$ cat src/rtl/m3_keycmdgen.sv
// m3_keycmdgen: operator key front-end for the three-phase motor controller.
// Synchronises and debounces seven raw push-buttons, derives start / force-stop /
// direction levels, and generates single-cycle frequency and power INC/DEC
// pulses with hold-then-repeat behaviour while a key is kept pressed.
module m3_keycmdgen #(
   parameter int CLK_PER_MS  = 1000,
   parameter int DEBOUNCE_MS = 20,
   parameter int HOLD_MS     = 500,
   parameter int REPEAT_MS   = 100
) (
   input  logic clkI,
   input  logic rstI,
   input  logic keyStartI,
   input  logic keyStopI,
   input  logic keyDirI,
   input  logic keyFreqUpI,
   input  logic keyFreqDownI,
   input  logic keyPowerUpI,
   input  logic keyPowerDownI,
   output logic m3startO,
   output logic m3forceStopO,
   output logic m3invRotateO,
   output logic m3freqINCo,
   output logic m3freqDECo,
   output logic m3powerINCo,
   output logic m3powerDECo
);

   localparam int MSW = (CLK_PER_MS > 1) ? $clog2(CLK_PER_MS) : 1;
   localparam logic [MSW-1:0] MS_LAST   = MSW'(CLK_PER_MS - 1);
   localparam logic [7:0]     DEB_LAST  = 8'(DEBOUNCE_MS - 1);
   localparam logic [9:0]     HOLD_LAST = 10'(HOLD_MS - 1);
   localparam logic [9:0]     REP_LAST  = 10'(REPEAT_MS - 1);

   // key bit positions inside the packed key vectors
   localparam int K_START = 0;
   localparam int K_STOP  = 1;
   localparam int K_DIR   = 2;
   localparam int K_FUP   = 3;
   localparam int K_FDN   = 4;
   localparam int K_PUP   = 5;
   localparam int K_PDN   = 6;

   typedef enum logic [1:0] {
      ST_IDLE   = 2'd0,
      ST_HOLD   = 2'd1,
      ST_REPEAT = 2'd2
   } rpt_state_t;

   logic [6:0]       w_raw;
   logic [6:0]       r_sync1;
   logic [6:0]       r_sync2;
   logic [6:0]       r_deb;
   logic [6:0][7:0]  r_cnt;
   logic [1:0]       r_edge_d;       // {dir, start} debounced levels, one cycle late
   logic [MSW-1:0]   r_ms_cnt;
   logic             w_tick;
   logic             w_stop;
   logic             w_rise_start;
   logic             w_rise_dir;
   logic             r_start;
   logic             r_force_stop;
   logic             r_inv;

   // pair index 0 = frequency, 1 = power
   logic [1:0]       w_up;
   logic [1:0]       w_dn;
   logic [1:0]       w_act;
   logic [1:0]       w_act_rise;
   logic [1:0]       r_act_d;
   logic [1:0]       r_up_dir;
   logic [1:0]       r_inc;
   logic [1:0]       r_dec;
   rpt_state_t [1:0] r_state;
   logic [1:0][9:0]  r_tmr;

   assign w_raw = {keyPowerDownI, keyPowerUpI, keyFreqDownI, keyFreqUpI,
                   keyDirI, keyStopI, keyStartI};

   assign w_tick       = (r_ms_cnt == MS_LAST);
   assign w_stop       = r_deb[K_STOP];
   assign w_rise_start = r_deb[K_START] & ~r_edge_d[0];
   assign w_rise_dir   = r_deb[K_DIR]   & ~r_edge_d[1];

   assign w_up       = {r_deb[K_PUP], r_deb[K_FUP]};
   assign w_dn       = {r_deb[K_PDN], r_deb[K_FDN]};
   assign w_act      = w_up ^ w_dn;           // exactly one key of the pair held
   assign w_act_rise = w_act & ~r_act_d;

   assign m3startO     = r_start;
   assign m3forceStopO = r_force_stop;
   assign m3invRotateO = r_inv;
   assign m3freqINCo   = r_inc[0];
   assign m3freqDECo   = r_dec[0];
   assign m3powerINCo  = r_inc[1];
   assign m3powerDECo  = r_dec[1];

   // Two-flop synchroniser bringing the asynchronous keys into the clock domain
   always_ff @(posedge clkI) begin
      if (rstI) begin
         r_sync1 <= 7'b0;
         r_sync2 <= 7'b0;
      end else begin
         r_sync1 <= w_raw;
         r_sync2 <= r_sync1;
      end
   end

   // Free-running millisecond prescaler; w_tick marks its last count
   always_ff @(posedge clkI) begin
      if (rstI) begin
         r_ms_cnt <= MSW'(0);
      end else if (w_tick) begin
         r_ms_cnt <= MSW'(0);
      end else begin
         r_ms_cnt <= r_ms_cnt + MSW'(1);
      end
   end

   // Per-key debounce: a change is accepted only after DEBOUNCE_MS consecutive mismatching ticks
   always_ff @(posedge clkI) begin
      if (rstI) begin
         r_deb <= 7'b0;
         r_cnt <= '{default: 8'd0};
      end else begin
         for (int k = 0; k < 7; k++) begin
            if (r_sync2[k] == r_deb[k]) begin
               r_cnt[k] <= 8'd0;
            end else if (w_tick) begin
               if (r_cnt[k] == DEB_LAST) begin
                  r_deb[k] <= ~r_deb[k];
                  r_cnt[k] <= 8'd0;
               end else begin
                  r_cnt[k] <= r_cnt[k] + 8'd1;
               end
            end
         end
      end
   end

   // Start/stop/direction levels; stop dominates start, direction frozen while running
   always_ff @(posedge clkI) begin
      if (rstI) begin
         r_edge_d     <= 2'b00;
         r_start      <= 1'b0;
         r_force_stop <= 1'b0;
         r_inv        <= 1'b0;
      end else begin
         r_edge_d     <= {r_deb[K_DIR], r_deb[K_START]};
         r_force_stop <= w_stop;
         if (w_stop) begin
            r_start <= 1'b0;
         end else if (w_rise_start) begin
            r_start <= 1'b1;
         end
         if (w_rise_dir && !r_start) begin
            r_inv <= ~r_inv;
         end
      end
   end

   // Hold/repeat pulse generators for the frequency and power key pairs
   always_ff @(posedge clkI) begin
      if (rstI) begin
         r_act_d  <= 2'b00;
         r_up_dir <= 2'b00;
         r_inc    <= 2'b00;
         r_dec    <= 2'b00;
         r_state  <= {ST_IDLE, ST_IDLE};
         r_tmr    <= '{default: 10'd0};
      end else begin
         r_act_d <= w_act;
         r_inc   <= 2'b00;
         r_dec   <= 2'b00;
         for (int p = 0; p < 2; p++) begin
            if (w_stop) begin
               r_state[p] <= ST_IDLE;
               r_tmr[p]   <= 10'd0;
            end else begin
               case (r_state[p])
                  ST_IDLE: begin
                     if (w_act_rise[p]) begin
                        r_state[p]  <= ST_HOLD;
                        r_tmr[p]    <= 10'd0;
                        r_up_dir[p] <= w_up[p];
                        r_inc[p]    <= w_up[p];
                        r_dec[p]    <= ~w_up[p];
                     end
                  end
                  ST_HOLD: begin
                     if (!w_act[p]) begin
                        r_state[p] <= ST_IDLE;
                        r_tmr[p]   <= 10'd0;
                     end else if (w_tick) begin
                        if (r_tmr[p] == HOLD_LAST) begin
                           r_state[p] <= ST_REPEAT;
                           r_tmr[p]   <= 10'd0;
                           r_inc[p]   <= r_up_dir[p];
                           r_dec[p]   <= ~r_up_dir[p];
                        end else begin
                           r_tmr[p] <= r_tmr[p] + 10'd1;
                        end
                     end
                  end
                  ST_REPEAT: begin
                     if (!w_act[p]) begin
                        r_state[p] <= ST_IDLE;
                        r_tmr[p]   <= 10'd0;
                     end else if (w_tick) begin
                        if (r_tmr[p] == REP_LAST) begin
                           r_tmr[p] <= 10'd0;
                           r_inc[p] <= r_up_dir[p];
                           r_dec[p] <= ~r_up_dir[p];
                        end else begin
                           r_tmr[p] <= r_tmr[p] + 10'd1;
                        end
                     end
                  end
                  default: begin
                     r_state[p] <= ST_IDLE;
                     r_tmr[p]   <= 10'd0;
                  end
               endcase
            end
         end
      end
   end

endmodule

$ cat config.mk
export PLATFORM = asap7
export DESIGN_NAME = m3_keycmdgen
export DESIGN_NICKNAME = d
export VERILOG_FILES = /design/src/rtl/m3_keycmdgen.sv
export SDC_FILE = /design/constraint.sdc
export NUM_CORES = 1
export LEC_CHECK = 0
export BUFFER_PORTS_ARGS = -buffer_cell BUFx3_ASAP7_75t_R
export CAP_MARGIN = 10
export CORE_MARGIN = 1
export CORE_UTILIZATION = 40
export CORNER = TC
export DETAILED_ROUTE_END_ITERATION = 16
export PLACE_DENSITY = 0.59
export REMOVE_ABC_BUFFERS = 1
export SETUP_SLACK_MARGIN = 2.0
export SLEW_MARGIN = 25
export SYNTH_ARGS = -nofsm -noshare
export SYNTH_HDL_FRONTEND = slang
export SYNTH_SLANG_ARGS = --single-unit
$ cat constraint.sdc
# times in ps, capacitances in fF
create_clock -name clkI -period 479 [get_ports clkI]
set_input_delay 47.9 -clock clkI [delete_from_list [all_inputs] [get_ports clkI]]
set_output_delay 47.9 -clock clkI [all_outputs]
set_load 2 [all_outputs]
==> summary.txt, run 1 <==
Pwr
  – P_leak: approximately 0.09 uW
  – Flop pwr share: 0.426
  – Internal power: between 500 and 600 uW
  – Power after layout: between 700 and 800 uW
  – Pwr per Cell Area: around 7700 nW/um2
  – Switching share of total power: 0.197
  – Clock power share: 0.555
  – Max IR drop VDD: 0.00286 V
  – Logic pwr share: 0.019
  – Net Sw Power: roughly 140 uW

STA
  – Final clock skew: between 4 and 5 ps
  – FMAX: 2620 MHz
  – Period minus WS final: around 380 ps
  – Final setup violation count: 0
  – Worst slew margin: 0.548
  – RSZ-0062 raised after global routing: no
  – Final hold vios: 0
  – Worst Tran Pin Value: about 140 ps
  – Max Slew Vio Count: 0
  – Period utilisation layout: 0.797
  – Final setup TNS: 0 ps

Clock network
  – CTS tree: done
  – Clock-pin slew on the worst setup and hold paths: approximately 15 ps
  – CTS buffer count: 17
  – Skew-Pair Late Insertion Delay: around 84 ps
  – Root Buffer: BUFx4
  – CTS resizes: 0
  – CTS Sinks: between 100 and 150
  – Max clock buf depth: 2
  – H-tree levels: 4

Drt
  – Vias post-DR: ~5400
  – Routed wl M4: roughly 65 um
  – WL/cell: between 1.5 and 2 um
  – First drt pass iteration count: 2
  – 1st-iter DRT viols: 59
  – DRC: 0
  – DR vias/cell: ~7.0
  – Routed Antenna Nets: 0
  – Routed M3 length: just under 700 um
  – Final wirelength: roughly 1400 um
  – M2 wire length: between 500 and 600 um

Cells and area
  – Final Net Count: approximately 670
  – FF/Latch Area: roughly 36 um2
  – Layout area overhead: 11.9%
  – N_diodes: 0
  – Multi-input logic area: between 40 and 50 um2
  – Finished Cell Area: around 96 um2
  – Post-route non-filler standard cell count: 775
  – Share of cells above drive strength 1: 0.309
  – # fillers: 984

Global route
  – Pin count of the biggest net entering global routing: 30
  – Grt total ovfl: 0
  – Overall Global Routing Usage: 0.0617
  – First-pass GRT wire length: roughly 2300 um
  – Vias in the first global route: between 5000 and 6000

Floorplanning
  – Ports: 16
  – # rows: 53
  – Die Footprint: ~280 um2
  – Die X: between 15 and 20 um
  – DIE HEIGHT: 16.6 um
  – Core ar.: about 210 um2
  – Initial Util: 0.410

Placed design
  – Placed instance area: ~88 um2
  – Port-buffer cells: 15
  – DP Wirelength: between 900 and 1000 um
  – Gp weighted congestion: 0.537
  – DP Cell Count: about 730

Yosys
  – Mapped cell area: between 80 and 90 um2
  – Average size of a mapped cell: approximately 0.14 um2
  – Ys async rst share: 0
  – Unique masters post-synth: 32
  – Synth Instances: about 630
  – Yosys Warn Count: 1
  – Post-synthesis sequential area ratio: 0.423
  – Yosys reg bits: between 100 and 150
  – Top_reg_cell synth: DFFHQNx1

Worst setup path
  – Crit path launch: r_ms_cnt[0]
  – WP data required: ~550 ps
  – Crit Reg-Reg Startpoint: r_ms_cnt[0]
  – Worst EP arrival: 457 ps
  – Peak fanout along the critical path: 14
  – Worst R2R Path Depth: 5
  – Reg-to-reg critical path endpoint: r_tmr[5]
  – Crit path to: r_tmr[5]
  – Worst setup EP type: register
  – CP Launch Type: register
  – R2R setup slack: 97 ps
  – Critical path type: register to register

Outcome
  – Status: finished clean

Hold path
  – Min-delay worst type: input port to register

Job
  – Max-cap violations: 0
[worst max-delay path, cell delays in order, from the launching register on]
cell	delay, ps
DFFHQNx1	73
OR3x1	60
OR4x1	95
OA211x2	58
OA31x2	38
OA211x2	44
[flip-flops by register name, summed over array words and instances (netlist names)]
| signal | count |
|---|---|
| r_cnt | 56 |
| r_tmr | 20 |
| r_ms_cnt | 10 |
| r_deb | 7 |
| r_sync1 | 7 |
| r_sync2 | 7 |
| r_state | 4 |
| r_act_d | 2 |
| r_dec | 2 |
| r_edge_d | 2 |
| r_inc | 2 |
| r_up_dir | 2 |
| m3forceStopO | 1 |
| m3invRotateO | 1 |
| m3startO | 1 |
[synth_stat cells, drive strengths merged (2+ instances only)]
library cell / instances / share of area
DFFHQN: 124 / 0.42
AO21: 12 / 0.012
NOR3: 3 / 0.0056
OAI21: 37 / 0.051
AND5: 5 / 0.0089
INV: 45 / 0.023
AOI21: 5 / 0.0068
OR5: 21 / 0.029
OA21: 6 / 0.0072
XOR2: 23 / 0.043
OR2: 22 / 0.023
AOI211: 2 / 0.0041
AND2: 50 / 0.051
AND3: 54 / 0.055
AND4: 12 / 0.014
BUF: 26 / 0.024
NAND2: 52 / 0.053
NAND3: 4 / 0.0075
OR4: 20 / 0.024
NOR2: 27 / 0.028
OR3: 37 / 0.038
OA211: 27 / 0.037
XNOR2: 11 / 0.021
[cells by family after synthesis]
kind of cell               synth area share
AOI/OAI and AO/OA                     0.128
xor gates and xnor gates             0.0638
adders and majority gates           0.00154
buffers and inverters                0.0473
DFF                                   0.423
and+or+nand+nor                       0.337
[routing by layer]
metal	part of all wire	vias up	track usage
M5	0.020	0	0.0181
M6	0	0	0
M7	0	-	0
M3	0.51	187	0.126
M1	-	2253	-
M4	0.048	33	0.0211
M2	0.42	2970	0.135
[what timing repair did]
| item | CTS | global route |
|---|---|---|
| hold buffers | 15 | 0 |
| setup buffers | 0 | 0 |
| endpoints found under the hold margin | 19 | 0 |
[power by group through the flow]
stage / Sequential, uW / Combinational (uW) / Clock, uW
floorplan: 321 / 7.87 / 0
global placement: 321 / 11.7 / 0
detailed placement: 321 / 11.8 / 0
CTS: 312 / 13.9 / 412
global route: 312 / 14.4 / 423
finish: 312 / 13.6 / 406
[worst min-delay path by stage]
stage	start	to	slack, ps	cells after the start
finish	rstI	r_sync2[0]	11	3
floorplan	rstI	r_up_dir[0]	43	1
global route	rstI	r_sync2[0]	7	3
detailed placement	r_sync1[0]	r_sync2[0]	49	1
CTS	rstI	r_sync2[3]	9	3
global placement	r_sync1[4]	r_sync2[4]	49	1
[cell type report]
cell class / count / area share
repair buffers: 32 / 0.0270
flip-flops and latches: 124 / 0.378
clock inverters: 7 / 0.00656
multi-input cells: 436 / 0.473
well taps: 106 / 0.0323
inverters: 45 / 0.0206
clock buffers: 25 / 0.0621
[cells in the final DEF, fill, tap and decap left out, types with 4 or more instances in the layout]
cell type / n
BUFx2: 15
NAND3x1: 4
AND2x2: 50
OA211x2: 27
AO21x1: 12
NAND2x1: 52
DFFHQNx1: 124
OR3x1: 37
AND5x1: 4
AOI21x1: 5
NOR2x1: 27
XOR2x2: 23
AND3x1: 54
BUFx24: 4
AND4x1: 12
OAI21x1: 37
OR4x1: 20
BUFx3: 17
OR5x1: 21
OR2x2: 22
BUFx10: 20
INVx1: 45
OA21x2: 6
XNOR2x2: 11
INVx5: 4
[stage by stage]
step	utilization	setup slack (ps)	hold WS [ps]
floorplan	-	117	42.6
global placement	0.422	110	49.0
detailed placement	0.422	105	49.1
CTS	0.458	101	9.12
global route	0.458	88.2	7.25
finish	0.458	97.3	10.7
Note: power is estimated with default switching activity, not from simulation.
==> inputs of run 2 (changes only) <==
--- a/config.mk
+++ b/config.mk
@@ -11,7 +11,7 @@
 export CORE_UTILIZATION = 40
 export CORNER = TC
 export DETAILED_ROUTE_END_ITERATION = 16
-export PLACE_DENSITY = 0.59
+export PLACE_DENSITY = 0.62
 export REMOVE_ABC_BUFFERS = 1
 export SETUP_SLACK_MARGIN = 2.0
 export SLEW_MARGIN = 25
==> constraint.sdc (replaced) <==
# times in ps, capacitances in fF
create_clock -name clkI -period 310 [get_ports clkI]
set_input_delay 31 -clock clkI [delete_from_list [all_inputs] [get_ports clkI]]
set_output_delay 31 -clock clkI [all_outputs]
set_load 2 [all_outputs]
==> summary.txt, run 2 (synthesis gave the netlist of run 1 again) <==
Pwr
  – Pwr per Cell Area: 11400 nW/um2
  – Clock power share: 0.563
  – P_leak: 0.102 uW
  – Logic pwr share: 0.022
  – Net Sw Power: 226 uW
  – Flop pwr share: 0.415
  – Switching share of total power: 0.195
  – Max IR drop VDD: roughly 0.0045 V
  – Internal power: 932 uW

Worst setup path
  – CP Cell Sequence: OR4x1 > BUFx6f > OR5x1 > OR5x1 > XOR2x2 > AND2x2
  – Crit-path slowest cell: OR5x1
  – Most used cell, CP: OR5x1
  – Crit path launch: r_ms_cnt[8]
  – CP Launch Type: register
  – Peak fanout along the critical path: 5
  – Crit Reg-Reg Startpoint: r_ms_cnt[8]
  – Worst setup EP type: register
  – Max stage delay on crit path: just under 60 ps
  – WP data required: approximately 380 ps
  – Critical path type: register to register
  – Worst EP arrival: 389 ps
  – R2R setup slack: -11 ps

STA
  – Setup slack after layout: -10.5 ps
  – Final setup violation count: 7
  – Worst slew margin: 0.731
  – Min Hold Slack: 13.9 ps
  – Period utilisation layout: 1.03
  – Final hold vios: 0
  – FMAX: slightly above 3000 MHz
  – Worst Tran Pin Value: 86.1 ps
  – RSZ-0062 raised after global routing: yes
  – Final clock skew: ~7 ps
  – Max Slew Vio Count: 0
  – Final setup TNS: -44.0 ps
  – Period minus WS final: about 320 ps

Placed design
  – DP Wirelength: slightly below 1000 um
  – Gp weighted congestion: 0.549
  – Port-buffer cells: 15

Drt
  – WL/cell: between 1.5 and 2 um
  – DR vias/cell: between 6 and 7
  – Vias post-DR: between 5000 and 6000
  – DRC: 0
  – Routed Antenna Nets: 0
  – Final wirelength: between 1000 and 1500 um
  – First drt pass iteration count: 3
  – 1st-iter DRT viols: slightly above 100

Floorplanning
  – Ports: 16
  – DIE HEIGHT: approximately 17 um
  – Die X: ~17 um
  – # rows: 53
  – Die Footprint: around 280 um2
  – Core ar.: around 210 um2
  – Initial Util: 0.410

Clock network
  – CTS buffer count: 17
  – H-tree levels: 4
  – CTS tree: done
  – Skew-Pair Late Insertion Delay: around 85 ps
  – Root Buffer: BUFx4
  – Clock-pin slew on the worst setup and hold paths: between 15 and 20 ps
  – Max clock buf depth: 2
  – CTS Sinks: between 100 and 150

Cells and area
  – Most common cell after layout, fill and taps aside: DFFHQNx1
  – Top reg by flops: r_cnt
  – Regs by FF count: r_cnt x56, r_tmr x20, r_ms_cnt x10
  – Commonest cells after routing, fill and taps aside: DFFHQNx1 (124), BUFx3 (55), AND3x1 (54)
  – N_diodes: 0
  – # fillers: a little under 1000
  – Final Net Count: ~720
  – Share of cells above drive strength 1: 0.365
  – Layout area overhead: 18.8%
  – Max reg flops: 56

Hold path
  – Hold Startpoint: keyStopI
  – Min-delay worst type: input port to register

Global route
  – Pin count of the biggest net entering global routing: 30
  – Grt total ovfl: 0
  – Overall Global Routing Usage: 0.0652
  – Vias in the first global route: 5415
  – GRT busiest layer: M2
  – M4 Track Usage GR: 0.0218
  – First-pass GRT wire length: 2410 um
  – Routing usage on M2: 0.147
  – M3 Use GR: 0.131

Outcome
  – Failing checks: negative setup slack
  – Status: complete, but fails checks

Job
  – Max-cap violations: 0
==> run 2: cell types whose count changed in the layout (fill, tap and decap cells not counted), moves of 2 or more <==
cell / previous run / this run
BUFx6f: 0 / 6
INVx5: 4 / 2
BUFx2: 15 / 23
BUFx4f: 0 / 3
INVx3: 3 / 1
BUFx3: 17 / 55
BUFx10: 20 / 18
==> run 2: power groups by stage <==
| stage | combinational [uW] | sequential, uW | clock, uW |
|---|---|---|---|
| after global placement | 20.5 | 495 | 0 |
| after floorplan | 12.1 | 496 | 0 |
| final | 25.7 | 481 | 652 |
| after global routing | 27.3 | 480 | 674 |
| after detailed placement | 20.6 | 495 | 0 |
| after CTS | 25.8 | 481 | 658 |
==> run 2: through the flow <==
stage | utilization | worst slack, ps | total power, uW | std cells | cell area (um2)
after global routing | 0.486 | -17.3 | 1180 | 829 | 101
after CTS | 0.482 | -11.0 | 1160 | 823 | 101
after floorplan | - | -52.2 | 508 | 605 | 83.4
after detailed placement | 0.436 | -18.4 | 516 | 761 | 90.9
final | 0.486 | -10.5 | 1160 | 829 | 101
after global placement | 0.436 | -17.0 | 516 | 761 | 90.9
==> run 2: final cells by class <==
type / count / area [um2] / area share
clock buffers: 27 / 6.31 / 0.0622
clock inverters: 5 / 0.714 / 0.00704
inverters: 45 / 1.97 / 0.0194
multi-input cells: 438 / 45.9 / 0.452
flip-flops and latches: 124 / 36.2 / 0.356
well taps: 106 / 3.09 / 0.0305
repair buffers: 84 / 7.36 / 0.0725
==> run 2: worst max-delay path, delay by kind of cell, from the launching register on <==
kind	cells	cell delay [ps]
simple gates	4	184
flops	1	53
xor+xnor	1	39
buf+inv	1	27
==> run 2: timing repair <==
item	CTS	global route
endpoints found under the hold margin	19	0
gates resized for setup	2	8
endpoints found under the setup margin	27	35
cloned	2	0
hold buffers	23	0
setup buffers	5	6
pin swaps	23	19
==> run 2: path summary, 6_finish.rpt <==
| path | endpoint | cells past startpoint |
|---|---|---|
| max reg2reg | r_cnt[54] | 6 |
| max | r_cnt[54] | 6 |
| min | r_sync1[1] | 5 |
| min reg2reg | r_sync2[2] | 1 |
==> run 2: per-layer routing <==
layer | share of wire | routed length, um
M5 | 0.012 | 17
M7 | 0 | 0
M2 | 0.42 | 602
M4 | 0.054 | 77
M3 | 0.51 | 724
M6 | 0 | 0
